## src/rtl/logic_gate_pkg.sv

```systemverilog
// Shared definitions for the pipelined multi-operand logic unit:
// function-select encodings and the op legality check.
package logic_gate_pkg;

    localparam int OP_W = 3;

    localparam logic [OP_W-1:0] OP_AND  = 3'b000;
    localparam logic [OP_W-1:0] OP_OR   = 3'b001;
    localparam logic [OP_W-1:0] OP_XOR  = 3'b010;
    localparam logic [OP_W-1:0] OP_NAND = 3'b011;
    localparam logic [OP_W-1:0] OP_NOR  = 3'b100;
    localparam logic [OP_W-1:0] OP_XNOR = 3'b101;

    // Codes above OP_XNOR are reserved and flagged as errors.
    function automatic logic is_valid_op(input logic [OP_W-1:0] op);
        return (op <= OP_XNOR);
    endfunction

endpackage

```

## src/rtl/gate_reduce.sv

```systemverilog
// Combinational NUM_IN-way bitwise reduction. Inverting functions
// invert the full-width reduction, not a chain of two-input gates.
module gate_reduce
    import logic_gate_pkg::*;
#(
    parameter int WIDTH  = 8,
    parameter int NUM_IN = 4
) (
    input  logic [OP_W-1:0]         op,
    input  logic [NUM_IN*WIDTH-1:0] operands,
    output logic [WIDTH-1:0]        result,
    output logic                    err
);

    logic [WIDTH-1:0] and_r;
    logic [WIDTH-1:0] or_r;
    logic [WIDTH-1:0] xor_r;

    // Fold all operands into the three base reductions.
    always_comb begin
        and_r = '1;
        or_r  = '0;
        xor_r = '0;
        for (int k = 0; k < NUM_IN; k++) begin
            and_r = and_r & operands[k*WIDTH +: WIDTH];
            or_r  = or_r  | operands[k*WIDTH +: WIDTH];
            xor_r = xor_r ^ operands[k*WIDTH +: WIDTH];
        end
    end

    // Select the requested function; reserved codes give zero plus error.
    always_comb begin
        result = '0;
        err    = !is_valid_op(op);
        case (op)
            OP_AND:  result = and_r;
            OP_OR:   result = or_r;
            OP_XOR:  result = xor_r;
            OP_NAND: result = ~and_r;
            OP_NOR:  result = ~or_r;
            OP_XNOR: result = ~xor_r;
            default: result = '0;
        endcase
    end

endmodule

```

## src/rtl/logic_gate_pipe.sv

```systemverilog
// Two-stage valid/ready pipeline around gate_reduce. Stage 1 holds the
// raw operand set, stage 2 holds the reduced result and its flags.
// Each stage advances only when the stage ahead of it can take data,
// so up to two transactions are buffered under output back-pressure.
module logic_gate_pipe
    import logic_gate_pkg::*;
#(
    parameter int WIDTH  = 8,
    parameter int NUM_IN = 4
) (
    input  logic                    clk,
    input  logic                    rst,
    input  logic                    in_valid,
    output logic                    in_ready,
    input  logic [OP_W-1:0]         op,
    input  logic [NUM_IN*WIDTH-1:0] operands,
    output logic                    out_valid,
    input  logic                    out_ready,
    output logic [WIDTH-1:0]        result,
    output logic                    out_zero,
    output logic                    out_err
);

    logic                    s1_valid_q,    s1_valid_d;
    logic [OP_W-1:0]         s1_op_q,       s1_op_d;
    logic [NUM_IN*WIDTH-1:0] s1_operands_q, s1_operands_d;

    logic                    s2_valid_q,    s2_valid_d;
    logic [WIDTH-1:0]        result_q,      result_d;
    logic                    zero_q,        zero_d;
    logic                    err_q,         err_d;

    logic                    s1_load;
    logic                    s2_load;
    logic [WIDTH-1:0]        red_result;
    logic                    red_err;

    gate_reduce #(
        .WIDTH  (WIDTH),
        .NUM_IN (NUM_IN)
    ) u_reduce (
        .op       (s1_op_q),
        .operands (s1_operands_q),
        .result   (red_result),
        .err      (red_err)
    );

    // Stage advance conditions; in_ready depends only on pipeline state and out_ready.
    always_comb begin
        s2_load = !s2_valid_q || out_ready;
        s1_load = !s1_valid_q || s2_load;
    end

    assign in_ready  = s1_load;
    assign out_valid = s2_valid_q;
    assign result    = result_q;
    assign out_zero  = zero_q;
    assign out_err   = err_q;

    // Stage 1 next state: capture the operand set on an input transfer.
    always_comb begin
        s1_valid_d    = s1_valid_q;
        s1_op_d       = s1_op_q;
        s1_operands_d = s1_operands_q;
        if (s1_load) begin
            s1_valid_d = in_valid;
            if (in_valid) begin
                s1_op_d       = op;
                s1_operands_d = operands;
            end
        end
    end

    // Stage 2 next state: take the reduced value whenever stage 1 moves forward;
    // payload is left untouched otherwise so a stalled beat stays stable.
    always_comb begin
        s2_valid_d = s2_valid_q;
        result_d   = result_q;
        zero_d     = zero_q;
        err_d      = err_q;
        if (s2_load) begin
            s2_valid_d = s1_valid_q;
            if (s1_valid_q) begin
                result_d = red_result;
                zero_d   = (red_result == '0);
                err_d    = red_err;
            end
        end
    end

    // Pipeline registers; reset discards anything in flight.
    always_ff @(posedge clk) begin
        if (rst) begin
            s1_valid_q    <= 1'b0;
            s1_op_q       <= '0;
            s1_operands_q <= '0;
            s2_valid_q    <= 1'b0;
            result_q      <= '0;
            zero_q        <= 1'b0;
            err_q         <= 1'b0;
        end else begin
            s1_valid_q    <= s1_valid_d;
            s1_op_q       <= s1_op_d;
            s1_operands_q <= s1_operands_d;
            s2_valid_q    <= s2_valid_d;
            result_q      <= result_d;
            zero_q        <= zero_d;
            err_q         <= err_d;
        end
    end

endmodule

```

## config.mk

```make
export PLATFORM = ihp-sg13g2
export DESIGN_NAME = logic_gate_pipe
export DESIGN_NICKNAME = d
export VERILOG_FILES = /design/src/rtl/logic_gate_pkg.sv /design/src/rtl/gate_reduce.sv /design/src/rtl/logic_gate_pipe.sv
export SDC_FILE = /design/constraint.sdc
export NUM_CORES = 1
export LEC_CHECK = 0
export ABC_CLOCK_PERIOD_IN_PS = 1900
export BUFFER_PORTS_ARGS = -buffer_cell sg13g2_buf_2
export CELL_PAD_IN_SITES_DETAIL_PLACEMENT = 1
export CELL_PAD_IN_SITES_GLOBAL_PLACEMENT = 1
export CORE_ASPECT_RATIO = 0.8
export CORE_MARGIN = 20
export CORE_UTILIZATION = 45
export CTS_BUF_LIST = sg13g2_buf_8 sg13g2_buf_16
export DETAILED_ROUTE_END_ITERATION = 7
export GPL_TIMING_DRIVEN = 0
export PLACE_DENSITY = 0.79
export SYNTH_ARGS = -nofsm -noshare
export SYNTH_HDL_FRONTEND = slang
export SYNTH_SLANG_ARGS = --single-unit
```

## constraint.sdc

```tcl
create_clock -name clk -period 1.9 [get_ports clk]
set_clock_uncertainty 0.2 [all_clocks]
set_input_delay 0.285 -clock clk [delete_from_list [all_inputs] [get_ports clk]]
set_output_delay 0.285 -clock clk [all_outputs]
set_load 0.02 [all_outputs]
```

# Word level (Yosys, flattened, before mapping)
# Index checks and enable logic that the tools add are counted.
# op_classes
eq_ne	5
magnitude_cmp	1
reduce_logical	9
muxes	1
bitwise	12
# op_table
operator	n
8-bit one-hot mux with 6 select lines	1
8-bit AND	3
8-bit NOT	3
8-bit OR	3
8-bit bitwise XOR	3
8-bit zero test	1
3-bit by 2-bit == test with 1-bit output (second input constant)	2
3-bit == test (second input constant)	2
2-bit AND reduction	2
3-bit by 1-bit == test with 1-bit output (second input constant)	1
3-bit less-or-equal comparator (second input constant)	1
1-bit zero test	3
3-bit zero test	1
1-bit logical OR	2
# word_totals
inputBits	39
reg_bits	47
word_cells	35

# Logic depth before layout (Yosys ltp)
# Gate-level depths: netlist (run 1).
# depth
word_depth	6
depth_mapped	9
depth_no_buf	7

# By module
# From an unflattened synthesis (run 1), not the netlist that was laid out.
# unflattened
hier_cells	419
hier_area_um2	6337.1
# by_module_without_submodules
mod	n_inst	seq_area_each_um2	cells_each	area_each_um2
logic_gate_pipe	1	2302.5	210	4200.3
gate_reduce	1	0.0	209	2136.8

# Worst setup path after synthesis (run 1)
# OpenSTA, ideal clock, no wires.
# synth_path
path_type	register to register
start	reg s1_operands_q[17]
end	reg zero_q, in the netlist out_zero
n_path_buf	0
t_required_ns	1.577
stages_incl_launch_ff	8
slack_ns	0.493
t_arrival_ns	1.084
path_cell_list	dfrbpq_1 > xor2_1 > mux2_1 > a221oi_1 > o21ai_1 > a22oi_1 > nand4_1 > a21oi_1
# synth_between
elab_chain_len	5
elab_cells_between_ends	11
cone_classes	mux (1); bitwise (9); reduce/logical (1)
# synth_rtl
element	line	text
from (decl)	logic_gate_pipe.sv:26	logic [NUM_IN*WIDTH-1:0] s1_operands_q, s1_operands_d;
from (signal assigned)	logic_gate_pipe.sv:104	s1_operands_q <= s1_operands_d;
8-bit bitwise XOR, or another cell as far along (2 in series)	gate_reduce.sv:27	xor_r = xor_r ^ operands[k*WIDTH +: WIDTH];
8-bit NOT, on equally long branches	gate_reduce.sv:41, gate_reduce.sv:39, gate_reduce.sv:40	
8-bit one-hot mux with 6 select lines (*)	gate_reduce.sv:35	case (op)
8-bit zero test (*)	logic_gate_pipe.sv:85	zero_d = (red_result == '0);
to (signal assigned)	logic_gate_pipe.sv:107	zero_q <= zero_d;
to (decl)	logic_gate_pipe.sv:30	logic zero_q, zero_d;
# Mark *: on every way between the ends. The rest lies on a longest branch, timed or not.
# A chain may end at the register's enable or synchronous reset.

# Worst setup path in the final report (run 1)
# layout_path
start	reg s1_op_q[0]
end	reg zero_q, in the netlist out_zero
# layout_between
elab_chain_len	3
elab_cells_between_ends	8
cone_classes	eq/ne (5); mux (1); reduce/logical (2)
# layout_rtl
element	line	text
from (decl)	logic_gate_pipe.sv:25	logic [OP_W-1:0] s1_op_q, s1_op_d;
from (signal assigned)	logic_gate_pipe.sv:103	s1_op_q <= s1_op_d;
3-bit == test, or another cell as far along	gate_reduce.sv:35	
8-bit one-hot mux with 6 select lines (*)	gate_reduce.sv:35	
8-bit zero test (*)	logic_gate_pipe.sv:85	
# Marked as above.

==> out/qor.txt, run 1 <==
run status -> finished, final reports clean
Leak Pwr -> 284 nW
Total Wirelength -> 14,900 um
Gate power share -> 14.8%
sequential share of the synthesized area -> 40.2%
Cell Area, Synth -> 5720 um2
Initial Utilization -> 48.2%
initial DRC count -> 213
Post-Syn Instances -> 410
Tot GR Track Use -> 8.71%
remaining antenna violation count after routing -> 0
Metal2 wire length -> 7920 um
Final setup viols -> 0
clk sinks -> 47
Final nets -> 584
Die X -> 166 um
routed wl Metal4 -> 237 um
Ports -> 51
initial antenna violation count -> 0
hold crit path type -> in -> reg
Reg clk slew, reported paths -> 30 ps
DP Cell Count -> 533
CTS Buf Count -> 9
f_max -> 0.554 GHz
Netlist cell types -> 28
sequential power share -> 59.7%
GPL Wtd Cong -> 0.501
Die ar. -> 23,400 um2
via count -> 3,197
DR WL Metal3 -> 6790 um
Syn. warnings -> 1
Period minus WS final -> 1800 ps
per-cell routed wire length -> 27.5 um
largest net degree at the start of global routing -> 9
Root Driver -> buf_8
grt ovf -> 0
Pwr Density -> 345 nW/um2
CP max FO -> 8
commonest cells after routing, fill and taps aside -> 90 x nand2_1, 69 x a21oi_1, 61 x buf_2
Layout area overhead -> 21.4%
Sw Share -> 21.0%
final core utilization -> 58.4%
setup_tns -> 0 ps
Worst VDD drop -> 8.56 mV
FP Rows -> 25
Finished Layout Cells -> 544
CP Launch Type -> flip-flop
H-Tree Depth -> 3
Yosys top cell area share -> 40.2%
Worst Setup End Kind -> flip-flop
FF-to-FF path depth -> 12
Final Instance Area -> 6950 um2
Vias/cell -> 5.88
commonest non-fill, non-tap cell in the layout -> nand2_1
dominant cells by area after synthesis -> dfrbpq_1 40%, nand2_1 11%, a21oi_1 11%
Yosys reg bits -> 47
hold path start -> rst
Hold Buf Count CTS -> 0
Rel. slew slack -> 88.5%
area leader, netlist -> dfrbpq_1
Inserted Diodes -> 0
Worst Hold Endpoint -> result[3]
max-fanout violation count -> 0
Worst R2R End -> out_zero
RSZ-0062 raised after global routing -> false
period utilization -> 94.9%
CTS Buffer Depth -> 2
Fin. Hold Viols -> 0
Cell Int Power -> 1.89 mW
Well Taps -> 0
clock latency at the later pin of the worst-skew pair -> 170 ps
IO buf count -> 49
Arr. time, crit path -> 1640 ps
crit path kind -> reg -> reg
DR top layer -> Metal4
flop2flop setup slack -> 100 ps
net switching power -> 0.503 mW
die height -> 141 um
core area -> 11,900 um2
share of cells above drive strength 1 -> 15.1%
worst slew pin tran -> 288 ps
Hold Path Stages -> 2
Remaining DRCs -> 0
Max Cap Viol -> 0
first drt pass iteration count -> 4
CTS tree -> built
Clk network pwr share -> 25.5%
fin. max-slew vios -> 0
first-pass GRT wire length -> 23,000 um
Reg-to-Reg Start -> s1_op_q[0]
vias in the first global route -> 3,386
Crit path required time -> 1740 ps
DP HPWL -> 12,300 um
Mean Syn Cell Area -> 14.0 um2
Post-DP Area -> 6700 um2
[worst max-delay path by stage]
stage | from | to | slack, ps | cells past startpoint
after floorplan | s1_operands_q[17] | out_zero | 490 | 7
after global placement | s1_operands_q[19] | out_zero | 220 | 7
after detailed placement | s1_op_q[0] | out_zero | -130 | 11
after CTS | s1_op_q[0] | out_zero | 50 | 10
after global routing | s1_op_q[0] | out_zero | 30 | 12
final | s1_op_q[0] | out_zero | 100 | 12
[logic make-up (layout without fill, tap and decap cells)]
group,after synthesis,after routing,synth area share (%)
AO/OA/AOI/OAI,116,116,19.5
AND/OR/NAND/NOR,169,169,24.2
multiplexers,9,9,2.85
flip-flops,47,47,40.2
buffers and inverters,44,132,7.04
other,1,47,0.127
XOR/XNOR,24,24,6.09
[final cells by class]
| cell class | instances | area (um2) |
|---|---|---|
| buffer | 32 | 337 |
| clock buffer | 9 | 212 |
| clock inverter | 1 | 5.44 |
| fill | 873 | 4940 |
| inverter | 12 | 65.3 |
| multi-input combinational | 318 | 3010 |
| sequential | 47 | 2300 |
| tie | 47 | 341 |
| timing repair buffer | 78 | 671 |
[power groups by stage]
| stage | combinational, mW | sequential, mW | clock, mW |
|---|---|---|---|
| floorplan | 0.221 | 1.44 | 0 |
| global placement | 0.312 | 1.44 | 0 |
| detailed placement | 0.345 | 1.44 | 0 |
| CTS | 0.348 | 1.43 | 0.620 |
| global route | 0.388 | 1.44 | 0.653 |
| finish | 0.354 | 1.43 | 0.610 |
[synthesized netlist by cell type]
cell and n:
dfrbpq_1 47, a21oi_2 1, buf_2 11, and2_1 11, and3_1 1, tiehi 1, nand3_1 15, inv_1 12
a21oi_1 69, buf_8 3, and4_1 6, nor2b_1 7, buf_4 5, a22oi_1 10, nand4_1 3, and4_2 1
or3_1 1, or2_1 2, xor2_1 24, nand2_1 90, mux2_1 9, o21ai_1 29, a221oi_1 7, nor2_1 22
buf_1 13, nor3_1 8, nand2b_1 1, nor4_1 1
[registers in the layout, indices dropped and copies added (netlist names)]
register / flops
out_valid: 1
s1_valid_q: 1
s1_op_q: 3
s1_operands_q: 32
out_err: 1
result: 8
out_zero: 1
[critical path: stages (launching register included)]
cell and delay [ps]:
dfrbpq_1 180, buf_2 120, buf_8 90, buf_2 130
buf_4 130, buf_4 130, nor3_1 50, a21oi_1 80
nand4_1 110, buf_4 110, a21oi_2 70, nand4_1 170
a21oi_1 90
[metal layers]
layer   track usage (%)  vias to the layer above
Metal4                0                        0
Metal3             14.3                       52
Metal5                0                        -
Metal1                -                     1665
Metal2             21.5                     1480
[through the flow]
step	power [mW]	setup slack, ps	hold slack, ps
2_1_floorplan	1.66	493	86.2
3_3_place_gp	1.75	223	85.5
3_5_place_dp	1.79	-130	92.9
4_1_cts	2.40	47.0	56.8
5_1_grt	2.48	27.7	50.4
6_report	2.40	96.3	64.0
[timing repair]
action	in CTS	in global routing
pin swaps	1	2
setup endpoints to repair	1	1
resized for setup	1	2
setup buffers	1	0
Note: power is estimated with default switching activity, not from simulation.
==> run 2, diff against run 1 <==
--- a/config.mk
+++ b/config.mk
@@ -10,11 +10,9 @@
 export CELL_PAD_IN_SITES_DETAIL_PLACEMENT = 1
 export CELL_PAD_IN_SITES_GLOBAL_PLACEMENT = 1
 export CORE_ASPECT_RATIO = 0.8
-export CORE_MARGIN = 20
 export CORE_UTILIZATION = 45
 export CTS_BUF_LIST = sg13g2_buf_8 sg13g2_buf_16
 export DETAILED_ROUTE_END_ITERATION = 7
-export GPL_TIMING_DRIVEN = 0
 export PLACE_DENSITY = 0.79
 export SYNTH_ARGS = -nofsm -noshare
 export SYNTH_HDL_FRONTEND = slang
==> out/qor.txt, run 2 (synthesis results as in run 1) <==
run status -> finished, final reports clean
CP Launch Type -> flip-flop
initial antenna violation count -> 0
f_max -> 0.621 GHz
Finished Layout Cells -> 527
post-cts resize count -> 0
hold_ws -> 74.3 ps
first-pass GRT wire length -> 19,900 um
Well Taps -> 0
Vias/cell -> 5.73
Layout area overhead -> 17.3%
RSZ-0062 raised after global routing -> false
Max Cap Viol -> 0
clk sinks -> 47
Initial Utilization -> 46.3%
Final Instance Area -> 6710 um2
Pwr Density -> 350 nW/um2
hold crit path type -> in -> reg
Leak Pwr -> 326 nW
Top reg by flops -> s1_operands_q
Worst Slack Setup Final -> 289 ps
grt ovf -> 0
Hold Buf Count CTS -> 0
remaining antenna violation count after routing -> 0
largest net degree at the start of global routing -> 9
Die ar. -> 21,900 um2
crit path kind -> reg -> reg
period utilization -> 84.8%
Post-DP Area -> 6490 um2
vias in the first global route -> 3,204
CP max FO -> 8
core area -> 12,400 um2
Inserted Diodes -> 0
setup_tns -> 0 ps
Period minus WS final -> 1610 ps
first drt pass iteration count -> 4
Total Wirelength -> 12,200 um
commonest non-fill, non-tap cell in the layout -> nand2_1
Remaining DRCs -> 0
Worst VDD drop -> 8.89 mV
initial DRC count -> 175
worst slew pin tran -> 301 ps
Final setup viols -> 0
Arr. time, crit path -> 1460 ps
Fin. Hold Viols -> 0
commonest cells after routing, fill and taps aside -> 90 x nand2_1, 69 x a21oi_1, 51 x buf_2
Root Driver -> buf_8
per-cell routed wire length -> 23.2 um
fin. max-slew vios -> 0
CTS Buf Count -> 9
FP Rows -> 26
Ports -> 51
max-fanout violation count -> 0
share of cells above drive strength 1 -> 12.0%
DP Cell Count -> 517
Reg clk slew, reported paths -> 30 ps
H-Tree Depth -> 3
IO buf count -> 50
Tot GR Track Use -> 7.95%
Worst Setup End Kind -> flip-flop
DP HPWL -> 9850 um
GPL Wtd Cong -> 0.479
Filler Cell Count -> 907
Crit path required time -> 1750 ps
die height -> 136 um
pre-CTS WS -> 297 ps
max reg flops -> 32
clock latency at the later pin of the worst-skew pair -> 180 ps
CTS Buffer Depth -> 2
Final nets -> 567
via count -> 3,020
post-CTS setup buffers -> 0
CTS tree -> built
Rel. slew slack -> 88.0%
Die X -> 161 um
[run 2: per-stage QoR]
step,util (%),power (mW)
2_1_floorplan,-,1.66
3_3_place_gp,52.5,1.74
3_5_place_dp,52.5,1.75
4_1_cts,54.3,2.37
5_1_grt,54.3,2.46
6_report,54.3,2.35
[run 2: area by class of cell]
cell class	instances	area [um2]	area share, %
multi-input combinational	318	3010	44.8
sequential	47	2300	34.3
tie	47	341	5.08
timing repair buffer	93	775	11.5
clock buffer	9	212	3.16
clock inverter	1	5.44	0.0811
inverter	12	65.3	0.973
[run 2: critical path, cell delays in order, from the launching register on]
cell and delay [ps]:
dfrbpq_1 260, buf_1 140, buf_1 150, nor2_1 90, a22oi_1 100, a21oi_1 110, o21ai_1 100, a22oi_1 110
nand4_1 140, a21oi_1 80
[run 2: report_power, final]
part / internal (mW) / total [mW] / switching, mW
clock: 0.350 / 0.611 / 0.261
sequential: 1.40 / 1.44 / 0.0403
combinational: 0.127 / 0.303 / 0.175
[run 2: final timing paths]
check        startpoint                 to  slack (ps)  depth (start not counted)
max reg2reg  s1_op_q[0]           out_zero         290                          9
min                 rst  s1_operands_q[25]          70                          2
max          s1_op_q[0]           out_zero         290                          9
min reg2reg   result[1]          result[1]          90                          2
[run 2: routing by layer]
layer / share of wire, % / vias to the layer above / GRT usage, % / wire [um]
Metal4: 0.80 / 0 / 0 / 98
Metal3: 42 / 21 / 11.6 / 5160
Metal2: 57 / 1381 / 21.6 / 6980
Metal5: 0 / - / 0 / 0
Metal1: - / 1618 / - / -
==> run 3, diff against run 2 <==
--- a/config.mk
+++ b/config.mk
@@ -5,15 +5,15 @@
 export SDC_FILE = /design/constraint.sdc
 export NUM_CORES = 1
 export LEC_CHECK = 0
-export ABC_CLOCK_PERIOD_IN_PS = 1900
+export ABC_CLOCK_PERIOD_IN_PS = 1450
 export BUFFER_PORTS_ARGS = -buffer_cell sg13g2_buf_2
 export CELL_PAD_IN_SITES_DETAIL_PLACEMENT = 1
 export CELL_PAD_IN_SITES_GLOBAL_PLACEMENT = 1
 export CORE_ASPECT_RATIO = 0.8
-export CORE_UTILIZATION = 45
+export CORE_UTILIZATION = 41
 export CTS_BUF_LIST = sg13g2_buf_8 sg13g2_buf_16
 export DETAILED_ROUTE_END_ITERATION = 7
-export PLACE_DENSITY = 0.79
+export PLACE_DENSITY = 0.76
 export SYNTH_ARGS = -nofsm -noshare
 export SYNTH_HDL_FRONTEND = slang
 export SYNTH_SLANG_ARGS = --single-unit
==> constraint.sdc (replaced) <==
create_clock -name clk -period 1.45 [get_ports clk]
set_clock_uncertainty 0.2 [all_clocks]
set_input_delay 0.2175 -clock clk [delete_from_list [all_inputs] [get_ports clk]]
set_output_delay 0.2175 -clock clk [all_outputs]
set_load 0.02 [all_outputs]
==> out/qor.txt, run 3 (synthesis results as in run 1) <==
crit path kind -> reg -> reg
max reg flops -> 32
CP max stage delay -> 190 ps
Reg-to-Reg Start -> s1_operands_q[29]
FP Rows -> 27
CTS Buf Count -> 9
Reg clk slew, reported paths -> 30 ps
Die X -> 167 um
core area -> 13,400 um2
failing checks -> negative setup slack
Tot GR Track Use -> 7.85%
Gate power share -> 15.7%
launch point of the worst path -> s1_operands_q[29]
vias in the first global route -> 3,427
hold crit path type -> in -> reg
Worst Slack Setup Final -> -87.1 ps
Post-DP Area -> 6850 um2
GPL Wtd Cong -> 0.481
Metal4 usage -> 0.199%
final core utilization -> 54.7%
cell with the largest stage delay on the worst path -> dfrbpq_1
CP max FO -> 2
worst slew pin tran -> 198 ps
pre-CTS WS -> -87.2 ps
Metal2 wire length -> 7810 um
DP Cell Count -> 554
CTS Buffer Depth -> 2
setup_tns -> -87.1 ps
Total Wirelength -> 13,500 um
commonest cells after routing, fill and taps aside -> 90 x nand2_1, 69 x a21oi_1, 65 x buf_2
share of cells above drive strength 1 -> 18.1%
Root Driver -> buf_8
Worst Setup End Kind -> flip-flop
largest net degree at the start of global routing -> 9
Well Taps -> 0
initial DRC count -> 129
Vias/cell -> 5.65
Cell Int Power -> 2.53 mW
Leak Pwr -> 356 nW
Final setup viols -> 1
f_max -> 0.651 GHz
net switching power -> 0.639 mW
Final nets -> 615
busiest grt layer -> Metal2
run status -> finished with violations
DR WL Metal3 -> 5390 um
Final Instance Area -> 7340 um2
Inserted Diodes -> 0
Worst VDD drop -> 4.93 mV
sequential power share -> 59.5%
Rel. slew slack -> 92.1%
first-pass GRT wire length -> 21,300 um
die height -> 141 um
critical path cell sequence -> xor2_1 > mux2_1 > a221oi_1 > o21ai_1 > a22oi_1 > nand4_1 > a21oi_1
PnR Total Power -> 3.16 mW
period utilization -> 106%
CTS tree -> built
hold_ws -> 14.2 ps
GR Util Metal2 -> 21.3%
Remaining DRCs -> 0
routed wl Metal4 -> 294 um
Initial Utilization -> 42.6%
DP HPWL -> 10,800 um
Pwr Density -> 431 nW/um2
hold path start -> operands[3]
Die ar. -> 23,500 um2
clk sinks -> 47
initial antenna violation count -> 0
H-Tree Depth -> 3
max-fanout violation count -> 0
Finished Layout Cells -> 575
Crit path max-delay family -> compound AO/OA/AOI/OAI gates
Ports -> 51
RSZ-0062 raised after global routing -> true
GRT Metal3 Usage -> 11.2%
grt ovf -> 0
via count -> 3,246
Arr. time, crit path -> 1390 ps
Filler Cell Count -> 998
Crit path required time -> 1310 ps
per-cell routed wire length -> 23.5 um
CP Launch Type -> flip-flop
fin. max-slew vios -> 0
first drt pass iteration count -> 4
Layout area overhead -> 28.3%
IO buf count -> 50
Sw Share -> 20.2%
Period minus WS final -> 1540 ps
Max Cap Viol -> 0
CP Buf/Inv Count -> 0
Clk network pwr share -> 24.9%
commonest non-fill, non-tap cell in the layout -> nand2_1
remaining antenna violation count after routing -> 0
Fin. Hold Viols -> 0
Top reg by flops -> s1_operands_q
clock latency at the later pin of the worst-skew pair -> 180 ps
## run 3: worst register-to-register path, stage delays in order (launching register included)
cell	delay, ps
dfrbpq_1	190
xor2_1	160
mux2_1	190
a221oi_1	190
o21ai_1	150
a22oi_1	130
nand4_1	130
a21oi_1	80
## run 3: worst paths after layout
| check | endpoint | slack, ps | cells after the start |
|---|---|---|---|
| max | out_zero | -90 | 7 |
| min | s1_operands_q[3] | 10 | 3 |
| max reg2reg | out_zero | -90 | 7 |
| min reg2reg | result[3] | 90 | 2 |
## run 3: power groups by stage
| stage | registers, mW | logic [mW] | clock network, mW |
|---|---|---|---|
| 2_1_floorplan | 1.89 | 0.289 | 0 |
| 3_3_place_gp | 1.89 | 0.431 | 0 |
| 3_5_place_dp | 1.89 | 0.454 | 0 |
| 4_1_cts | 1.87 | 0.466 | 0.816 |
| 5_1_grt | 1.89 | 0.551 | 0.858 |
| 6_report | 1.88 | 0.496 | 0.787 |
## run 3: timing repair
item | CTS | global route
setup endpoints to repair | 1 | 8
resized for setup | 1 | 34
hold buffers | 4 | 0
setup buffers | 3 | 7
pin swaps | 6 | 30
endpoints found under the hold margin | 4 | 0
## run 3: area by class of cell
cell class,count,area (um2),area share (%)
Multi-Input combinational cell,318,3030,41.3
Tie cell,47,341,4.65
Inverter,12,65.3,0.890
Sequential cell,47,2330,31.7
Clock inverter,1,5.44,0.0741
Clock buffer,9,212,2.89
Timing Repair Buffer,141,1360,18.5
## run 3: per-layer routing
metal	part of all wire, %	vias to the layer above
Metal1	-	1725
Metal2	58	1459
Metal3	40	60
Metal4	2.2	2
Metal5	0.044	-
